$ cat config.mk
export PLATFORM = ihp-sg13g2
export DESIGN_NAME = fetch_stage
export DESIGN_NICKNAME = d
export VERILOG_FILES = /design/src/rtl/fetch_stage.sv
export SDC_FILE = /design/constraint.sdc
export NUM_CORES = 1
export LEC_CHECK = 0
export BUFFER_PORTS_ARGS = -buffer_cell sg13g2_buf_2
export CAP_MARGIN = 30
export CORE_MARGIN = 20
export CORE_UTILIZATION = 40
export DETAILED_ROUTE_END_ITERATION = 16
export PLACE_DENSITY = 0.62
export REMOVE_ABC_BUFFERS = 1
export SETUP_SLACK_MARGIN = 0.3
export SLEW_MARGIN = 10
export SYNTH_ARGS = -nofsm -noshare
export SYNTH_HDL_FRONTEND = slang
export SYNTH_SLANG_ARGS = --single-unit
$ cat constraint.sdc
create_clock -name clk -period 8.4 [get_ports clk]
set_clock_uncertainty 0.2 [all_clocks]
set_input_delay 0 -clock clk [delete_from_list [all_inputs] [get_ports clk]]
set_output_delay 0 -clock clk [all_outputs]
set_load 0.02 [all_outputs]
$ cat src/rtl/fetch_stage.sv
// Instruction-fetch stage and IF/ID pipeline register: PC sequencing, imem req/ack
// handshake, one-entry skid buffer for stalls, and redirect with stale-response dropping.
module fetch_stage #(
  parameter logic [31:0] RESET_PC = 32'h0000_0000
) (
  input  logic        clk,
  input  logic        rst,
  input  logic        stall,
  input  logic        br_taken,
  input  logic        jump,
  input  logic [31:0] redir_pc4,
  input  logic [31:0] br_off,
  input  logic [25:0] jump_idx,
  output logic        imem_req,
  output logic [31:0] imem_addr,
  input  logic        imem_ack,
  input  logic [31:0] imem_rdata,
  output logic [31:0] if_instr,
  output logic [31:0] if_pc4,
  output logic        if_valid
);

  typedef enum logic [1:0] {IDLE, FETCH, HOLD, DROP} state_t;

  state_t      state_q;
  logic [31:0] pc_q, req_addr_q;
  logic [31:0] buf_instr_q, buf_pc4_q;
  logic [31:0] if_instr_q, if_pc4_q;
  logic        if_valid_q, imem_req_q;

  logic        redirect;
  logic [31:0] target, seq_pc;

  always_comb begin
    redirect = jump | br_taken;
    target   = jump ? {redir_pc4[31:28], jump_idx, 2'b00}
                    : redir_pc4 + {br_off[29:0], 2'b00};
    seq_pc   = req_addr_q + 32'd4;
  end

  always_ff @(posedge clk) begin
    if (rst) begin
      state_q     <= IDLE;
      pc_q        <= RESET_PC;
      req_addr_q  <= RESET_PC;
      imem_req_q  <= 1'b0;
      buf_instr_q <= '0;
      buf_pc4_q   <= '0;
      if_instr_q  <= '0;
      if_pc4_q    <= '0;
      if_valid_q  <= 1'b0;
    end else begin
      case (state_q)
        IDLE: begin
          req_addr_q <= pc_q;
          imem_req_q <= 1'b1;
          state_q    <= FETCH;
        end
        FETCH: begin
          if (redirect) begin
            // Without an ack the old address must stay on the bus until its response drains.
            pc_q       <= target;
            if_valid_q <= 1'b0;
            if (imem_ack) req_addr_q <= target;
            else          state_q    <= DROP;
          end else if (imem_ack && stall) begin
            buf_instr_q <= imem_rdata;
            buf_pc4_q   <= seq_pc;
            pc_q        <= seq_pc;
            imem_req_q  <= 1'b0;
            state_q     <= HOLD;
          end else if (imem_ack) begin
            if_instr_q <= imem_rdata;
            if_pc4_q   <= seq_pc;
            if_valid_q <= 1'b1;
            pc_q       <= seq_pc;
            req_addr_q <= seq_pc;
          end else if (!stall) begin
            if_valid_q <= 1'b0;
          end
        end
        HOLD: begin
          if (redirect) begin
            pc_q       <= target;
            req_addr_q <= target;
            if_valid_q <= 1'b0;
            imem_req_q <= 1'b1;
            state_q    <= FETCH;
          end else if (!stall) begin
            if_instr_q <= buf_instr_q;
            if_pc4_q   <= buf_pc4_q;
            if_valid_q <= 1'b1;
            req_addr_q <= pc_q;
            imem_req_q <= 1'b1;
            state_q    <= FETCH;
          end
        end
        DROP: begin
          // A redirect coinciding with the stale ack goes straight to the new target.
          if (imem_ack) begin
            pc_q       <= redirect ? target : pc_q;
            req_addr_q <= redirect ? target : pc_q;
            state_q    <= FETCH;
          end else if (redirect) begin
            pc_q <= target;
          end
        end
        default: state_q <= IDLE;
      endcase
    end
  end

  assign imem_req  = imem_req_q;
  assign imem_addr = req_addr_q;
  assign if_instr  = if_instr_q;
  assign if_pc4    = if_pc4_q;
  assign if_valid  = if_valid_q;

endmodule

==> results of run 1 <==
critical path, cell delays in order (launching register included):
cell,delay [ps]
dfrbpq_1,240
and4_1,250
and4_1,250
and4_1,230
nand2_2,120
nor4_2,250
and4_1,310
and4_1,290
nand4_1,200
or2_1,150
xor2_1,140
o21ai_1,120
a22oi_1,70
a21o_1,150
dlygate4sd3_1,400
o21ai_1,100
and2_1,100
through the flow:
stage,setup WS [ps],power [uW],std cells
2_1_floorplan,2396,1492,1672
3_3_place_gp,5146,1608,2039
3_5_place_dp,5119,1612,2039
4_1_cts,4765,2526,2220
5_1_grt,4556,2604,2220
6_report,4739,2522,2220
power breakdown:
part / switching (uW) / total (uW) / internal, uW
combinational: 186 / 320 / 133
clock: 310 / 879 / 567
sequential: 19.5 / 1320 / 1300
total: 516 / 2520 / 2000
final cells by class:
type / count / area [um^2] / share of cell area
sequential: 196 / 9602 / 0.3293
clock buffer: 49 / 1504 / 0.05158
multi-input combinational: 1228 / 11170 / 0.3830
tie: 196 / 1422 / 0.04878
clock inverter: 4 / 21.77 / 0.0007466
inverter: 52 / 283.0 / 0.009706
timing repair buffer: 495 / 5158 / 0.1769
what timing repair did:
| item | in CTS | in global routing |
|---|---|---|
| setup buffers | 0 | 0 |
| hold buffers | 128 | 0 |
| hold endpoints to repair | 154 | 0 |
| gates resized for setup | 0 | 0 |
synthesized netlist by cell type, drive strengths merged, types with 7 or more instances:
cell / count / area [um^2]
a21o: 25 / 317.5
a21oi: 291 / 2640
a221oi: 20 / 290.3
a22oi: 53 / 575.0
and2: 20 / 181.4
and4: 8 / 116.1
buf: 140 / 1089
dfrbpq: 196 / 9602
inv: 52 / 283.0
mux2: 8 / 145.2
nand2: 219 / 1593
nand2b: 10 / 90.72
nand3: 28 / 254.0
nor2: 276 / 2003
nor3: 36 / 326.6
o21ai: 123 / 1116
or2: 7 / 63.50
xnor2: 49 / 711.2
xor2: 32 / 464.5
routing by layer:
| layer | part of all wire | GRT usage | routed length, um |
|---|---|---|---|
| Metal5 | 0 | 0 | 0 |
| Metal4 | 0.028 | 0.0001127 | 1596 |
| Metal3 | 0.45 | 0.1577 | 25550 |
| Metal2 | 0.52 | 0.2379 | 29820 |
sequential cells by signal (all words and copies together) (netlist names):
signal / cells
buf_pc4_q: 32
imem_addr: 32
imem_req: 1
state_q: 2
if_instr: 32
pc_q: 32
if_valid: 1
buf_instr_q: 32
if_pc4: 32
final timing paths:
path,depth (start not counted),to,startpoint,slack [ps]
setup / recovery,16,pc_q[28],imem_addr[3],4740
setup reg to reg,16,pc_q[28],imem_addr[3],4740
hold / removal,8,imem_addr[5],redir_pc4[5],20
hold reg to reg,2,imem_req,imem_req,100
logic make-up (layout without fill, tap and decap cells):
group | Yosys count | in the layout | share of synthesized area
compound gates | 512 | 512 | 0.2230
xor+xnor | 81 | 81 | 0.05308
buf+inv | 192 | 600 | 0.06193
flops | 196 | 196 | 0.4335
mux | 8 | 8 | 0.006554
other cells | 1 | 196 | 0.0003277
simple gates | 627 | 627 | 0.2216
==> flow_metrics.tcl, run 1 <==
set metrics [dict create \
    drive_gt1_frac 0.1234 \
    start_util 0.4093 \
    power_density_nw_per_um2 86.49 \
    yosysSeqAreaShare 0.4335 \
    path_clk_slew_ps 30 \
    final_core_util 0.5388 \
    n_tap_cell 0 \
    rsz0062_at_grt "false" \
    crit_path_start_kind "flip-flop" \
    clk_path_buf_depth 3 \
    cts_root_buf "buf_8" \
    final_max_slew_viol_count 0 \
    layout_common_cells "a21oi_1 (291), nor2_1 (276), buf_2 (223), nand2_1 (218)" \
    dp_hpwl_um 43920 \
    cp.required_ps 8460 \
    final-hold-violation-count 0 \
    vias 12580 \
    yosysWarningCount 1 \
    dieArea_um2 75800 \
    status "complete, but fails checks" \
    grt_pass1_wl_um 87490 \
    drv_fanout 1 \
    fmax_mhz 273.2 \
    layout_commonest_cell "a21oi_1" \
    cp.arrival_ps 3730 \
    cts_tree "done" \
    drcViolationCount 0 \
    finalCritPeriodShare 0.4358 \
    wl_per_cell_um 25.66 \
    grt_use_total 0.09691 \
    crit_type "reg -> reg" \
    cp_max_fo 6 \
    viasPerCell 5.667 \
    placed_area_um2 25540 \
    fillerInstances 3150 \
    drt_first_pass_iters 4 \
    synthToLayoutAreaGrowth_pct 31.65 \
    core_um2 54120 \
    min_path_type "in -> reg" \
    drt_iter0_drc 544 \
    io_buffers 223 \
    die_w_um 275.3 \
    num_rows 61 \
    synth_cell_types 31 \
    clock_latency_ps 380 \
    holdWs_ps 20.71 \
    cts_sinks 196 \
    grt_max_degree 17 \
    finalSetupTns_ps 0 \
    antennaDiodeCount 0 \
    fin_area_um2 29160 \
    ys_ff_latch 196 \
    critPathCaptureType "flip-flop" \
    finalSetupViolCount 0 \
    numCtsBuffers 49 \
    grt-ovfl-total 0 \
    violations "fanout limit" \
    grt_pass1_vias 12860 \
    syn_avg_cell_area_um2 13.70 \
    die_y_um 275.3 \
    antenna_found_initial 0 \
    gp_congestion 0.5575 \
    leakage_uw 1.708 \
    synth_area_um2 22150 \
    cap_viol_max_count 0 \
    period_needed_ps 3661 \
    tightest_slew_ps 575.8 \
    htree_levels 5 \
    ir_drop_mv 1.819 \
    postRouteAntennaNets 0 \
    wirelength_um 56970 \
    io_pins 226 \
    syn-instance-count 1617 \
    ys.flop_type "dfrbpq_1" \
    fin_nets 2346 \
    slew_headroom 0.7703 \
]
(Power assumes the default switching activity.)
==> run 2, diff against run 1 <==
==> constraint.sdc (replaced) <==
create_clock -name clk -period 3.43 [get_ports clk]
set_clock_uncertainty 0.2 [all_clocks]
set_input_delay 0 -clock clk [delete_from_list [all_inputs] [get_ports clk]]
set_output_delay 0 -clock clk [all_outputs]
set_load 0.02 [all_outputs]
==> run 2 against run 1 <==
Net effect:
- the run ends with hold timing, fanout limit unresolved
- clock-buffer cell count unchanged
- die area unchanged
- combinational power increased by 150%
- final cell count increased by 0.27%
- design area about the same
- maximum frequency increased by 24%
- register-to-register slack got worse by 4300 ps
- sequential cell count unchanged
- first-iteration DRC count increased by 15%
- non-clock buffer count increased by 6
- critical endpoint is now pc_q[30]
==> flow_metrics.tcl, run 2 (synthesis results as in run 1) <==
set metrics [dict create \
    power_density_nw_per_um2 211.0 \
    leakage_uw 1.714 \
    cts_sinks 196 \
    final_max_slew_viol_count 0 \
    finalSetupViolCount 0 \
    core_um2 54120 \
    dp_hpwl_um 44660 \
    final-hold-violation-count 4 \
    total_power_uw 6156 \
    slew_headroom 0.7360 \
    whs_path_depth 3 \
    io_pins 226 \
    drt_iter0_drc 623 \
    drt_first_pass_iters 5 \
    seqCellArea_um2 9604 \
    critical_path_depth 16 \
    ir_drop_mv 4.266 \
    cap_viol_max_count 0 \
    viasPerCell 5.673 \
    period_needed_ps 2956 \
    layout_common_cells "a21oi_1 (291), nor2_1 (276), buf_2 (225), nand2_1 (218), tiehi (196)" \
    dieArea_um2 75800 \
    grt_use_total 0.09788 \
    cts_tree "done" \
    placed_area_um2 25580 \
    gp_congestion 0.5591 \
    holdWs_ps -7.422 \
    numCtsBuffers 49 \
    cp.required_ps 3480 \
    postRouteAntennaNets 0 \
    start_util 0.4093 \
    crit_family "simple AND/OR/NAND/NOR gates" \
    n_tap_cell 0 \
    rsz0062_at_grt "false" \
    path_buf_inv 2 \
    path_clk_slew_ps 30 \
    crit_path_cell_trace "and4_2 > and4_2 > and4_1 > nand2_2 > nor4_2 > and4_2 > and4_2 > buf_2 > nand3_1 > inv_1 > nand2_1 > xnor2_1 > a221oi_1 > nor4_1 > a221oi_1 > a21oi_1" \
    antennaDiodeCount 0 \
    drcViolationCount 0 \
    htree_levels 5 \
    fin_nets 2352 \
    drive_gt1_frac 0.1262 \
    num_rows 61 \
    max_stage_delay_ps 240 \
    critPathSlowestCell "and4_2" \
    fmax_mhz 338.3 \
    wirelength_um 57680 \
    drv_fanout 1 \
    status "complete, but fails checks" \
    tightest_slew_ps 662.0 \
    crit_top_cell "and4_2" \
    wl_per_cell_um 25.91 \
    violations "hold timing, fanout limit" \
    finalCritPeriodShare 0.8618 \
    cp_max_fo 5 \
    layout_commonest_cell "a21oi_1" \
    grt-ovfl-total 0 \
    critPathCaptureType "flip-flop" \
    die_y_um 275.3 \
    clock_latency_ps 380 \
    vias 12630 \
    cts_root_buf "buf_8" \
    cp.arrival_ps 3000 \
    antenna_found_initial 0 \
    io_buffers 223 \
    crit_path_start_kind "flip-flop" \
    die_w_um 275.3 \
    min_path_type "in -> reg" \
    fillerInstances 3134 \
    grt_pass1_vias 12680 \
    multiInputGateArea_um2 11180 \
    crit_type "reg -> reg" \
    clk_path_buf_depth 3 \
    grt_pass1_wl_um 87930 \
    reg2regPathDepth 16 \
    grt_max_degree 17 \
    synthToLayoutAreaGrowth_pct 31.70 \
    fin_area_um2 29170 \
]
## run 2: cell count changes in the layout (fill, tap and decap cells not counted), sizes merged
| cell | before | now |
|---|---|---|
| buf | 416 | 427 |
| dlygate4sd3 | 128 | 123 |
## run 2: path summary, 6_finish.rpt
kind,end,slack (ps),from
worst max-delay path,pc_q[30],470,imem_addr[4]
worst min-delay path,buf_pc4_q[13],-7,rst
worst max register to register,pc_q[30],470,imem_addr[4]
worst min register to register,buf_instr_q[25],100,buf_instr_q[25]
## run 2: timing repair
item	CTS	global route
pin swaps	0	5
setup endpoints to repair	1	14
endpoints found under the hold margin	145	0
setup buffers	0	7
hold buffers	123	0
resized for setup	1	5
## run 2: through the flow
step	hold slack (ps)	utilization	setup WS, ps	cells	setup TNS (ps)
2_1_floorplan	-147.3	-	-2574	1672	-163010
3_3_place_gp	-20.11	0.4726	347.5	2043	0
3_5_place_dp	-9.099	0.4726	293.3	2043	0
4_1_cts	1.995	0.5379	304.6	2219	0
5_1_grt	10.70	0.5390	290.9	2226	0
6_report	-7.422	0.5390	474.0	2226	0
## run 2: final cells by class
| cell class | count | share of cell area |
|---|---|---|
| tie cells | 196 | 0.04876 |
| clock inverters | 4 | 0.0007464 |
| clock buffers | 49 | 0.05156 |
| flip-flops and latches | 196 | 0.3292 |
| inverters | 52 | 0.009703 |
| multi-input cells | 1228 | 0.3831 |
| repair buffers | 501 | 0.1769 |
## run 2: metal layers
metal   track usage  wire length (um)  part of all wire  vias up
Metal2       0.2460             30550              0.53     5702
Metal3       0.1549             25400              0.44      281
Metal5            0                 0                 0        -
Metal1            -                 -                 -     6646
Metal4            0              1727             0.030        0
## run 2: tightest hold or removal path, cell delays in order
cell           delay (ps)
dlygate4sd3_1         350
buf_2                 120
nor2_1                 50
## run 2: power by group
group / internal (uW) / switching, uW
logic: 326 / 459
registers: 3190 / 48.7
clock network: 1390 / 738
==> run 3, diff against run 2 <==
--- a/config.mk
+++ b/config.mk
@@ -5,7 +5,7 @@
 export SDC_FILE = /design/constraint.sdc
 export NUM_CORES = 1
 export LEC_CHECK = 0
-export BUFFER_PORTS_ARGS = -buffer_cell sg13g2_buf_2
+export BUFFER_PORTS_ARGS = -buffer_cell sg13g2_buf_1
 export CAP_MARGIN = 30
 export CORE_MARGIN = 20
 export CORE_UTILIZATION = 40
==> run 3 against run 2 <==
Net effect:
- the flow finishes with violations (fanout limit)
- sequential cell count is the same
- largest power group unchanged
- non-clock buffer count down 9
- critical path depth down 1
==> flow_metrics.tcl, run 3 (synthesis results as in run 1) <==
set metrics [dict create \
    status "complete, but fails checks" \
    violations "fanout limit" \
    timing.rr.start "imem_addr[5]" \
    clk_path_buf_depth 3 \
    io_pins 226 \
    place_ws_ps 325.0 \
    wirelength_um 56980 \
    wl_per_cell_um 25.70 \
    crit_type "reg -> reg" \
    antennaDiodeCount 0 \
    power_density_nw_per_um2 214.0 \
    cts_root_buf "buf_8" \
    layout_common_cells "buf_1 (385), a21oi_1 (291), nor2_1 (276), nand2_1 (218), tiehi (196)" \
    n_tap_cell 0 \
    grt_use_total 0.09745 \
    fin_area_um2 28560 \
    drcViolationCount 0 \
    layoutNonFillerInstCount 2217 \
    period_needed_ps 2952 \
    grt_pass1_wl_um 87540 \
    final-hold-violation-count 0 \
    grt-ovfl-total 0 \
    layout_commonest_cell "buf_1" \
    num_rows 61 \
    place_inst 2050 \
    leakage_uw 1.727 \
    cp.arrival_ps 3010 \
    min_path_type "in -> reg" \
    drt_first_pass_iters 5 \
    finalWorstSetupSlack_ps 477.5 \
    postRouteAntennaNets 0 \
    wl_metal2_um 29690 \
    grt_max_degree 17 \
    critPathCaptureType "flip-flop" \
    die_y_um 275.3 \
    ir_drop_mv 3.629 \
    synthToLayoutAreaGrowth_pct 28.92 \
    core_um2 54120 \
    antenna_found_initial 0 \
    fin_nets 2343 \
    io_buffers 223 \
    wl_metal3_um 25320 \
    cp-endpoint "pc_q[28]" \
    cts_tree "done" \
    cp_max_fo 5 \
    die_w_um 275.3 \
    drv_fanout 1 \
    finalCritPeriodShare 0.8608 \
    placed_area_um2 25220 \
    gp_congestion 0.5699 \
    dieArea_um2 75800 \
    drive_gt1_frac 0.02616 \
    rr_endpoint "pc_q[28]" \
    drt_iter0_drc 690 \
    dr_wl_metal4_um 1966 \
    crit_path_start_kind "flip-flop" \
    finalSetupViolCount 0 \
    cts_sinks 196 \
    vias 12630 \
    reg2regPathDepth 15 \
    final_max_slew_viol_count 0 \
    path_clk_slew_ps 30 \
    rsz0062_at_grt "false" \
    slew_headroom 0.7738 \
    htree_levels 5 \
    holdWs_ps 25.21 \
    dp_hpwl_um 44300 \
    viasPerCell 5.695 \
    fmax_mhz 338.7 \
    min_from "jump" \
    cp.required_ps 3480 \
    startpoint "imem_addr[5]" \
    tightest_slew_ps 567.1 \
    numCtsBuffers 49 \
    clock_latency_ps 380 \
    cap_viol_max_count 0 \
    reg2reg_slack_ps 480 \
    start_util 0.4093 \
    grt_pass1_vias 12780 \
]
-- run 3: cell count changes in the layout (fill, tap and decap cells not counted), sizes merged --
cell / delta
dlygate4sd3: -17
buf: +8
-- run 3: worst min path at each step --
stage                 endpoint  slack [ps]  cells after the start
5_1_grt           if_instr[29]          30                      6
3_5_place_dp   buf_instr_q[27]         -10                      3
2_1_floorplan   buf_instr_q[0]        -150                      1
3_3_place_gp   buf_instr_q[27]         -20                      3
4_1_cts                pc_q[3]         0.7                      7
6_report          imem_addr[9]          30                      8
-- run 3: per-layer routing --
layer,part of all wire,global-route usage,up-vias
Metal1,-,-,6619
Metal2,0.52,0.2437,5685
Metal3,0.44,0.1537,319
Metal4,0.035,0.001916,2
Metal5,0,0,-
-- run 3: worst max-delay path, stage by stage (launching register included) --
cell      delay [ps]
dfrbpq_1         220
and4_2           230
and4_2           230
and4_1           190
nand2_2          110
nor4_2           230
and4_1           220
and4_2           260
nand4_1          150
or2_1            150
xor2_1           130
o21ai_1          120
a22oi_1           70
a21o_1           150
o21ai_1           90
and2_1           100
-- run 3: final cells by class --
| class | count | area [um^2] |
|---|---|---|
| clock inverters | 4 | 21.77 |
| flip-flops and latches | 196 | 9605 |
| tie cells | 196 | 1422 |
| clock buffers | 49 | 1504 |
| repair buffers | 492 | 4534 |
| fillers | 3186 | 25560 |
| multi-input cells | 1228 | 11190 |
| inverters | 52 | 283.0 |
-- run 3: through the flow --
step	utilization	power, uW	setup TNS [ps]
3_3_place_gp	0.4660	3919	0
3_5_place_dp	0.4660	3930	0
6_report	0.5276	6111	0
4_1_cts	0.5262	6135	0
2_1_floorplan	-	3654	-163010
5_1_grt	0.5276	6322	0
-- run 3: power breakdown --
part	switching, uW	internal [uW]
logic	456	292
registers	48.2	3190
clock network	731	1390
-- run 3: repair_timing --
| item | in CTS | in global routing |
|---|---|---|
| endpoints found under the setup margin | 0 | 9 |
| setup buffers | 0 | 8 |
| resized for setup | 0 | 6 |
| endpoints found under the hold margin | 139 | 0 |
| hold buffers | 106 | 0 |
